[config.mk]
export PLATFORM = asap7
export DESIGN_NAME = sync_fifo_ctrl
export DESIGN_NICKNAME = d
export VERILOG_FILES = /design/src/rtl/sync_fifo_ctrl.sv
export SDC_FILE = /design/constraint.sdc
export NUM_CORES = 1
export LEC_CHECK = 0
export ABC_AREA = 1
export BUFFER_PORTS_ARGS = -buffer_cell BUFx2_ASAP7_75t_R
export CAP_MARGIN = 30
export CORE_MARGIN = 1.5
export CORE_UTILIZATION = 45
export CORNER = BC
export CTS_CLUSTER_DIAMETER = 15
export DETAILED_ROUTE_END_ITERATION = 8
export PLACE_DENSITY_LB_ADDON = 0.25
export SLEW_MARGIN = 0
export SYNTH_ARGS = -nofsm -noshare
export SYNTH_HDL_FRONTEND = slang
export SYNTH_SLANG_ARGS = --single-unit
export TNS_END_PERCENT = 10
[constraint.sdc]
# times in ps, capacitances in fF
create_clock -name clk_i -period 335 [get_ports clk_i]
set_clock_uncertainty 15 [all_clocks]
set_input_delay 83.75 -clock clk_i [delete_from_list [all_inputs] [get_ports clk_i]]
set_output_delay 83.75 -clock clk_i [all_outputs]
set_load 1 [all_outputs]
[src/rtl/sync_fifo_ctrl.sv]
// Pointer/flag controller for a synchronous FIFO on a dual-port RAM:
// port 0 is write-only, port 1 is read-only with 1-cycle read latency.
module sync_fifo_ctrl #(
    parameter int ADDR_WIDTH = 8,
    parameter int DATA_WIDTH = 8,
    parameter int AF_LEVEL   = (1 << ADDR_WIDTH) - 2,
    parameter int AE_LEVEL   = 2
) (
    input  logic                  clk_i,
    input  logic                  rst_i,
    input  logic                  wr_en_i,
    input  logic [DATA_WIDTH-1:0] wr_data_i,
    input  logic                  rd_en_i,
    output logic [DATA_WIDTH-1:0] rd_data_o,
    output logic                  rd_valid_o,
    output logic                  full_o,
    output logic                  empty_o,
    output logic                  almost_full_o,
    output logic                  almost_empty_o,
    output logic [ADDR_WIDTH:0]   count_o,
    output logic                  overflow_o,
    output logic                  underflow_o,
    output logic                  ram_cen_0_o,
    output logic                  ram_wen_0_o,
    output logic [ADDR_WIDTH-1:0] ram_a_0_o,
    output logic [DATA_WIDTH-1:0] ram_d_0_o,
    output logic                  ram_cen_1_o,
    output logic                  ram_wen_1_o,
    output logic [ADDR_WIDTH-1:0] ram_a_1_o,
    input  logic [DATA_WIDTH-1:0] ram_q_1_i
);
    localparam int DEPTH = 1 << ADDR_WIDTH;
    localparam int CNT_W = ADDR_WIDTH + 1;

    logic [ADDR_WIDTH-1:0] wr_ptr_q, wr_ptr_d, rd_ptr_q, rd_ptr_d;
    logic [CNT_W-1:0]      count_q, count_d;
    logic                  full_q, full_d, empty_q, empty_d;
    logic                  af_q, af_d, ae_q, ae_d;
    logic                  ovf_q, ovf_d, udf_q, udf_d;
    logic                  rd_valid_q;
    logic                  wr_acc, rd_acc;

    // Accepts are masked during reset so the RAM stays deselected.
    always_comb begin
        rd_acc = rd_en_i & ~empty_q & ~rst_i;
        wr_acc = wr_en_i & (~full_q | rd_acc) & ~rst_i;
    end

    always_comb begin
        wr_ptr_d = wr_ptr_q;
        rd_ptr_d = rd_ptr_q;
        count_d  = count_q;
        if (wr_acc) wr_ptr_d = wr_ptr_q + ADDR_WIDTH'(1);
        if (rd_acc) rd_ptr_d = rd_ptr_q + ADDR_WIDTH'(1);
        case ({wr_acc, rd_acc})
            2'b10:   count_d = count_q + CNT_W'(1);
            2'b01:   count_d = count_q - CNT_W'(1);
            default: count_d = count_q;
        endcase
        full_d  = (count_d == CNT_W'(DEPTH));
        empty_d = (count_d == '0);
        af_d    = (count_d >= CNT_W'(AF_LEVEL));
        ae_d    = (count_d <= CNT_W'(AE_LEVEL));
        ovf_d   = ovf_q | (wr_en_i & full_q & ~rd_acc);
        udf_d   = udf_q | (rd_en_i & empty_q);
    end

    always_ff @(posedge clk_i) begin
        if (rst_i) begin
            wr_ptr_q   <= '0;
            rd_ptr_q   <= '0;
            count_q    <= '0;
            full_q     <= 1'b0;
            empty_q    <= 1'b1;
            af_q       <= 1'b0;
            ae_q       <= 1'b1;
            ovf_q      <= 1'b0;
            udf_q      <= 1'b0;
            rd_valid_q <= 1'b0;
        end else begin
            wr_ptr_q   <= wr_ptr_d;
            rd_ptr_q   <= rd_ptr_d;
            count_q    <= count_d;
            full_q     <= full_d;
            empty_q    <= empty_d;
            af_q       <= af_d;
            ae_q       <= ae_d;
            ovf_q      <= ovf_d;
            udf_q      <= udf_d;
            rd_valid_q <= rd_acc;
        end
    end

    assign rd_data_o      = ram_q_1_i;
    assign rd_valid_o     = rd_valid_q;
    assign full_o         = full_q;
    assign empty_o        = empty_q;
    assign almost_full_o  = af_q;
    assign almost_empty_o = ae_q;
    assign count_o        = count_q;
    assign overflow_o     = ovf_q;
    assign underflow_o    = udf_q;
    assign ram_cen_0_o    = ~wr_acc;
    assign ram_wen_0_o    = ~wr_acc;
    assign ram_a_0_o      = wr_ptr_q;
    assign ram_d_0_o      = wr_data_i;
    assign ram_cen_1_o    = ~rd_acc;
    assign ram_wen_1_o    = 1'b1;
    assign ram_a_1_o      = rd_ptr_q;
endmodule
# Yosys cells after proc, flatten, opt, wreduce, memory -nomap -nowiden
# Cells that the tools add are included.
[totals] register_bits=32 input_bits=20 output_inout_bits=52 word_cells=36
[op_classes] addsub=4 magnitude_cmp=2 eq_ne=3 n_mux=1 bitwise_logic=15 reduce_logical=1
[op_table] op="9-bit case mux with 2 select lines" count=1
[op_table] op="8-bit by 1-bit adder with 8-bit output, second input constant" count=2
[op_table] op="9-bit by 1-bit adder with 9-bit output, second input constant" count=1
[op_table] op="9-bit == test, second input constant" count=1
[op_table] op="9-bit by 8-bit >= comparator with 1-bit output, second input constant" count=1
[op_table] op="9-bit by 2-bit less-or-equal comparator with 1-bit output, second input constant" count=1
[op_table] op="9-bit logical NOT" count=1
[op_table] op="9-bit by 1-bit subtractor with 9-bit output, second input constant" count=1
[op_table] op="1-bit AND" count=7
[op_table] op="1-bit inverter" count=5
[op_table] op="1-bit OR" count=3
[op_table] op="2-bit by 1-bit == test with 1-bit output, second input constant" count=1
[op_table] op="2-bit == test, second input constant" count=1

# Longest topological paths before layout
# Gate-level depths: netlist (run 1).
[depth] ltp_word=9 mapped_depth=16 mapped_depth_nobuf=15

# Worst setup path after synthesis (run 1)
# OpenSTA, ideal clock, no wires.
[synth_path] path_kind="input port to flip-flop" from="input rd_en_i" to="register empty_q, in the netlist empty_o" setup_time_ps=15.1 arrival_time_ps=292.3 required_ps=304.9 slack_ps=12.7 stages=16 path_buffers=1 path_cell_list="NAND2x2 NOR2x2 NAND2x2 BUFx6f INVx3 FAx1 INVx1 NAND3x1 OAI21x1 AOI21x1 INVx1 NAND2x1 NAND2x1 AOI21x1 NAND3x1 AOI21x1"
[synth_between] elab_chain_cells=8
[synth_rtl] item="from (decl)" line="13" rtl="input logic rd_en_i,"
[synth_rtl] item="1-bit AND * (2 in a row)" line="45" rtl="rd_acc = rd_en_i & ~empty_q & ~rst_i;"
[synth_rtl] item="1-bit OR" line="46" rtl="wr_acc = wr_en_i & (~full_q | rd_acc) & ~rst_i;"
[synth_rtl] item="1-bit AND (2 in a row)" line="46"
[synth_rtl] item="2-bit by 1-bit == test with 1-bit output / 2-bit == test (equally long branches)" line="55" rtl="case ({wr_acc, rd_acc})"
[synth_rtl] item="9-bit case mux with 2 select lines *" line="55"
[synth_rtl] item="9-bit logical NOT *" line="61" rtl="empty_d = (count_d == '0);"
[synth_rtl] item="to (signal assigned)" line="85" rtl="empty_q <= empty_d;"
[synth_rtl] item="to (decl)" line="37" rtl="logic full_q, full_d, empty_q, empty_d;"
# Every way passes the cells marked *; elsewhere a longest branch is shown, timed or not.
# A chain may end at the register's enable or synchronous reset.

# Final worst setup path (run 1)
# Same ends and word-level chain as after synthesis.

==> results of run 1 <==
worst max-delay path, delay by kind of cell:
family / cells / cell delay (ps)
compound gates: 3 / 39
xor+xnor: 1 / 37
buf+inv: 3 / 49
simple gates: 7 / 87
worst paths after layout:
check	slack, ps	from	depth (start not counted)	endpoint
setup / recovery	49	rd_en_i	14	empty_o$_SDFF_PP1_
hold / removal	28	ram_a_1_o[5]$_SDFFE_PP0P_	1	ram_a_1_o[5]$_SDFFE_PP0P_
setup reg to reg	52	empty_o$_SDFF_PP1_	13	almost_empty_o$_SDFF_PP1_
hold reg to reg	28	ram_a_1_o[5]$_SDFFE_PP0P_	1	ram_a_1_o[5]$_SDFFE_PP0P_
metal layers:
layer | global-route usage, % | wire length, µm | part of all wire [%]
M6 | 0.104 | 0 | 0
M7 | 0 | 0 | 0
M3 | 10.0 | 230 | 46
M2 | 10.7 | 194 | 39
M4 | 2.74 | 42 | 8.4
M5 | 2.19 | 32 | 6.4
flip-flops by register name (all words and copies together), names as in the netlist:
register,count
almost_empty_o,1
almost_full_o,1
count_o,9
empty_o,1
full_o,1
overflow_o,1
ram_a_0_o,8
ram_a_1_o,8
rd_valid_o,1
underflow_o,1
cell families (layout without fill, tap and decap cells):
| logic type | count (synthesis) | count (layout) | synth area share, % |
|---|---|---|---|
| xor+xnor | 12 | 12 | 6.80 |
| other cells | 1 | 1 | 0.151 |
| flops | 32 | 32 | 32.2 |
| simple gates | 82 | 82 | 28.3 |
| buf+inv | 75 | 103 | 14.6 |
| fa+ha+maj | 1 | 1 | 0.705 |
| compound gates | 47 | 47 | 17.2 |
synth_stat cells (2+ instances only):
library cell	number	area (µm²)
INVx1	45	1.97
DFFHQNx1	32	9.33
BUFx2	21	1.53
NOR2x1	19	1.66
NAND2x1	17	1.49
AND3x1	14	1.22
AND2x2	13	1.14
AO21x1	13	1.14
AOI21x1	12	1.40
OA21x2	11	1.12
OAI21x1	9	1.05
XOR2x2	9	1.44
NAND3x1	6	0.962
INVx2	4	0.233
NAND2x2	3	0.437
NOR2x2	3	0.437
NOR3x1	3	0.481
INVx3	2	0.146
OR2x2	2	0.175
XOR2x1	2	0.350
through the flow:
step	util (%)	hold WS [ps]	worst slack (ps)
floorplan	-	25.9	12.7
global placement	51.3	26.5	8.24
detailed placement	51.3	26.9	5.61
CTS	52.8	27.6	49.0
global route	52.8	30.2	39.3
finish	52.8	27.6	48.7
cell usage in the layout, fill, tap and decap left out, types with 2 or more instances in the layout:
cell type  count
NAND2x2        3
NAND3x1        6
AND2x2        13
BUFx3          5
INVx1         45
INVx2          4
NOR2x2         3
OA21x2        11
XOR2x2         9
BUFx12         2
NAND2x1       17
NOR3x1         3
AO21x1        13
AOI21x1       12
AND3x1        14
XOR2x1         2
NOR2x1        19
OAI21x1        9
BUFx2         43
INVx3          2
OR2x2          2
DFFHQNx1      32
area by class of cell:
class | instances | share of cell area [%]
clock inverter | 1 | 0.309
tie | 1 | 0.132
inverter | 51 | 7.11
tap | 58 | 5.12
sequential | 32 | 28.2
multi-input combinational | 142 | 46.4
clock buffer | 7 | 2.52
timing repair buffer | 44 | 10.2
where the power goes:
part           internal [mW]  total, mW  leakage, nW  switching (mW)
clock                 0.0629      0.117        0.756          0.0543
combinational         0.0364     0.0835         15.5          0.0471
sequential             0.152      0.158         5.21         0.00607
total                  0.251      0.358         21.4           0.107
==> key figures, run 1 <==
Route
  – Via count: 1,904
  – Pre-Repair DR Iteration Count: 3
  – Antenna Nets Post-Route: 0
  – WL/cell: 1.49 µm
  – DR vias/cell: 5.67
  – Final Routed Wirelength: 501 µm
  – DR iter-0 viols: 6
  – Residual DRC: 0

GRT
  – First-pass GRT wire length: 837 µm
  – Gr usage total: 5.26%
  – Grt ovf: 0
  – Vias in the first global route: 1,844
  – Largest net degree at the start of global routing: 14

Min path
  – Worst Hold Class: flip-flop to flip-flop

Setup path
  – Critical Path AT: 301 ps
  – Worst path slowest cell: XOR2x2
  – CP dominant cell by count: AOI21x1
  – Critical path type: input pin to flip-flop
  – Max incr delay on CP: 37 ps
  – Crit Path Max Fanout: 11
  – Required time of the worst setup path: 350 ps
  – CP Launch Type: input pin
  – Worst setup EP type: flip-flop
  – Critical path, cell by cell: BUFx2 > NAND2x2 > NOR2x2 > NAND2x2 > BUFx3 > XOR2x2 > NOR2x1 > AOI21x1 > INVx1 > NAND2x1 > NAND2x1 > AOI21x1 > NAND3x1 > AOI21x1

Yosys
  – Register bit total from synthesis: 32
  – Syn avg cell area: 0.116 µm²
  – Synthesis Warnings: 1
  – Synth cell types: 30
  – Ys async rst share: 0%
  – Post-Synthesis Cell Area: 28.9 µm²
  – Gate Count Post-Synth: 250
  – Main flop type after synthesis: DFFHQNx1
  – Register area share after synthesis: 32.2%
  – Mapped Nets: 271

Timing
  – Final Max Slew Viols: 0
  – RSZ-0062 raised after global routing: no
  – Max Fclk: 3490 MHz
  – Final min period: 286 ps
  – Tightest Pin Transition: 43.6 ps
  – Final Cycle Share: 85.5%
  – Slew margin rel.: 86.4%
  – Final Setup Violations: 0
  – Fin. Hold Viols: 0
  – Final setup TNS: 0 ps

Place
  – DP Wirelength: 419 µm
  – Placed cell areas: 32.1 µm²
  – Gpl congestion: 0.522
  – Placed cells: 328
  – Port buffer count: 38

Power
  – Power, Total: 358 µW
  – Leak: 21.4 nW
  – Max IR drop VDD: 2.59 mV
  – P per Cell Area: 10,800 nW/µm²

Final layout
  – Ant diodes: 0
  – Net count, final: 298
  – Multi-input logic area: 15.3 µm²
  – Layout fillers: 352
  – Post-route cell area: 33.0 µm²
  – Final cell count without fillers: 336
  – Share of post-route cells with drive strength above 1: 36.0%
  – Storage element area: 9.33 µm²
  – Area growth from synthesis to layout: 14.2%

CTS
  – CTS H-tree lvls: 2
  – Post-CTS resize count: 0
  – Later-pin clock latency in the skew report: 38 ps
  – # clock sinks: 32
  – Root Buffer: BUFx2
  – CTS tree: built
  – Post-cts hold buffer count: 0
  – Post-CTS setup buffers: 0
  – Cts bufs inserted: 5
  – CTS Buffer Depth: 2
  – Clk slew on worst S/H paths: 25 ps

Floorplanning
  – Initial Utilization: 46.2%
  – Std cell rows: 29
  – Top Ports: 72
  – Full die area: 121 µm²
  – Chip height: 11.0 µm
  – Core area: 62.6 µm²
  – Die X: 11.0 µm

Status
  – Result of the run: completed

Run
  – Number of max-cap violations: 0
(Power assumes the default switching activity.)
==> inputs of run 2 (changes only) <==
ABC_AREA = not set   (was 1)
==> run 2 against run 1 <==
Against the previous run: wire length increased by 15%; first-iteration DRC count increased to 6.8 times the previous value; combinational power increased by 12%; clock power decreased by 18%; hold slack improved by 4.2 ps; worst setup slack got worse by 3.4 ps; core utilization increased by 0.13 points; area after synthesis increased by 1.2%; global-route usage increased by 0.50 points; largest cell class unchanged.
==> key figures, run 2 <==
Final layout
  – Commonest non-fill, non-tap cell in the layout: BUFx2
  – Fin util: 52.9% (+0.13 points)
  – Highest-count cells in the layout ignoring fill and taps: 44 x BUFx2, 37 x INVx1, 32 x DFFHQNx1
  – Area growth from synthesis to layout: 13.9%
  – Net count, final: 292 (-2.0%)
  – Number of flip-flops in the largest register: 9 (unchanged)
  – Layout fillers: 352 (unchanged)
  – Ant diodes: 0 (unchanged)
  – Storage element area: 9.33 µm² (unchanged)
  – Share of post-route cells with drive strength above 1: 41.2% (+5.2 points)
  – Multi-input logic area: 16.0 µm² (+4.4%)

CTS
  – # clock sinks: 32 (unchanged)
  – Clk slew on worst S/H paths: 22 ps (-3 ps)
  – CTS H-tree lvls: 2 (unchanged)
  – Later-pin clock latency in the skew report: 39 ps (about the same)
  – CTS tree: built
  – Root Buffer: BUFx2
  – CTS Buffer Depth: 2 (unchanged)
  – Post-CTS setup buffers: 0 (unchanged)
  – Post-cts hold buffer count: 0 (unchanged)
  – Post-CTS resize count: 0 (unchanged)
  – Cts bufs inserted: 5 (unchanged)

Place
  – Gpl congestion: 0.556 (+6.5%)
  – DP Wirelength: 456 µm (+8.8%)
  – Port buffer count: 38 (unchanged)

Setup path
  – Flop-to-flop setup slack: 46 ps (-5 ps)
  – Crit Path Max Fanout: 18 (+7)
  – Required time of the worst setup path: 236 ps (-113 ps)
  – Reg2Reg Depth: 11 (-2)
  – Worst setup EP type: primary output
  – CP Launch Type: input pin
  – Critical path type: input pin to primary output
  – Critical Path AT: 191 ps (-110 ps)

Route
  – DR vias/cell: 6.62 (+17%)
  – DR iter-0 viols: 41 (+35)
  – Final Routed Wirelength: 575 µm (+15%)
  – Pre-Repair DR Iteration Count: 4 (+1)
  – Residual DRC: 0 (unchanged)
  – Via count: 2,185 (+15%)
  – Antenna Nets Post-Route: 0 (unchanged)
  – WL/cell: 1.74 µm (+17%)

Timing
  – Slew margin rel.: 80.1% (-6.3 points)
  – RSZ-0062 raised after global routing: no
  – Final setup TNS: 0 ps (unchanged)
  – Final Max Slew Viols: 0 (unchanged)
  – Tightest Pin Transition: 63.8 ps (+20.2 ps)
  – Fin. Hold Viols: 0 (unchanged)
  – Final Setup Violations: 0 (unchanged)
  – Max Fclk: 3450 MHz (-1.2%)
  – Final Cycle Share: 86.5% (+1.0 points)
  – Final min period: 290 ps (+3.37 ps)

Yosys
  – Syn avg cell area: 0.120 µm² (+4.1%)
  – Top cells by area, synth: DFFHQNx1 32%, AND3x1 6.3%, XNOR2x2 6.0%
  – Mapped Nets: 264 (-2.6%)
  – Commonest cells in the synthesized netlist: 37 x INVx1, 32 x DFFHQNx1, 24 x BUFx2
  – Synth cell types: 41 (+37%)
  – Register bit total from synthesis: 32 (unchanged)
  – Ys async rst share: 0% (unchanged)
  – Simple-gate share of the synthesized area: 32.6% (+4.3 points)
  – Top cell type's share of synthesized area: 31.9% (-0.37 points)
  – Xor/xnor share of the synthesized area: 6.03% (-0.78 points)
  – Synthesis Warnings: 1 (unchanged)
  – Main flop type after synthesis: DFFHQNx1
  – Largest family of logic cells by synthesized area: simple AND/OR/NAND/NOR gates
  – Register area share after synthesis: 31.9% (-0.37 points)
  – Adder-Cell Fraction of Synth Area: 0.697% (-0.0081 points)
  – Yosys top cell by area: DFFHQNx1
  – Post-Synthesis Cell Area: 29.3 µm² (+1.2%)
  – Gate Count Post-Synth: 243 (-2.8%)
  – Compound-cell area share of the yosys netlist: 15.3% (-1.8 points)
  – Count leader, synth: INVx1

Run
  – Number of max-cap violations: 0 (unchanged)

Floorplanning
  – Initial Utilization: 46.5% (+0.22 points)
  – Full die area: 122 µm² (+0.84%)
  – Std cell rows: 29 (unchanged)
  – Die X: 11.1 µm (+0.42%)
  – Chip height: 11.1 µm (+0.42%)
  – Top Ports: 72 (unchanged)
  – Core area: 63.0 µm² (+0.68%)

GRT
  – Gr usage total: 5.76% (+0.50 points)
  – Vias in the first global route: 1,958 (+6.2%)
  – Largest net degree at the start of global routing: 19 (+5)
  – First-pass GRT wire length: 911 µm (+8.8%)
  – Grt ovf: 0 (unchanged)

Power
  – P per Cell Area: 10,700 nW/µm² (-1.8%)
  – Max IR drop VDD: 2.37 mV (-8.6%)
  – Leak: 22.3 nW (+4.3%)

Min path
  – Worst Hold Class: flip-flop to flip-flop
  – Hold Path Stages: 2 (+1)

Status
  – Result of the run: completed
==> run 2: worst paths after layout <==
path,startpoint,end
setup reg to reg,empty_o$_SDFF_PP1_,almost_full_o$_SDFF_PP0_
hold / removal,overflow_o$_SDFF_PP0_,overflow_o$_SDFF_PP0_
setup / recovery,rst_i,ram_cen_1_o
hold reg to reg,overflow_o$_SDFF_PP0_,overflow_o$_SDFF_PP0_
==> run 2: area by class of cell <==
cell class / count / area share (%)
repair buffers: 49 / 11.4
multi-input cells: 143 / 48.0
flip-flops and latches: 32 / 28.0
tie cells: 1 / 0.131
inverters: 39 / 5.20
clock inverters: 1 / 0.219
clock buffers: 7 / 2.01
well taps: 58 / 5.07
==> run 2: layer usage <==
| layer | vias up | global-route usage [%] | wire [µm] |
|---|---|---|---|
| M1 | 855 | - | - |
| M5 | 0 | 2.36 | 27 |
| M2 | 1122 | 12.9 | 226 |
| M6 | 0 | 0 | 0 |
| M3 | 153 | 10.8 | 264 |
| M4 | 55 | 2.12 | 57 |
| M7 | - | 0 | 0 |
==> run 2: critical path, stage by stage <==
cell,delay (ps)
BUFx2,13
BUFx3,22
INVx1,13
BUFx6f,18
AND2x2,19
INVx1,6
BUFx2,13
==> run 2: logic make-up after synthesis <==
kind of cell | Yosys count
AO/OA/AOI/OAI | 36
XOR/XNOR | 11
adder cells (fa/ha/maj) | 1
buffers and inverters | 67
flip-flops | 32
other | 1
AND/OR/NAND/NOR | 95
==> run 2: report_power, final <==
part	internal [mW]	switching, mW
logic	0.0477	0.0460
clock network	0.0455	0.0510
registers	0.155	0.00988
==> run 2: per-stage QoR <==
stage               std cells  hold WS [ps]  total power [mW]  cell area [µm²]  setup WS, ps
floorplan                 243          31.2             0.248             29.3          6.07
global placement          322          31.2             0.265             32.6          6.58
detailed placement        322          31.5             0.265             32.6          5.87
global route              330          34.3             0.365             33.3          39.8
finish                    330          31.8             0.355             33.3          45.3
CTS                       330          32.2             0.357             33.3          44.2
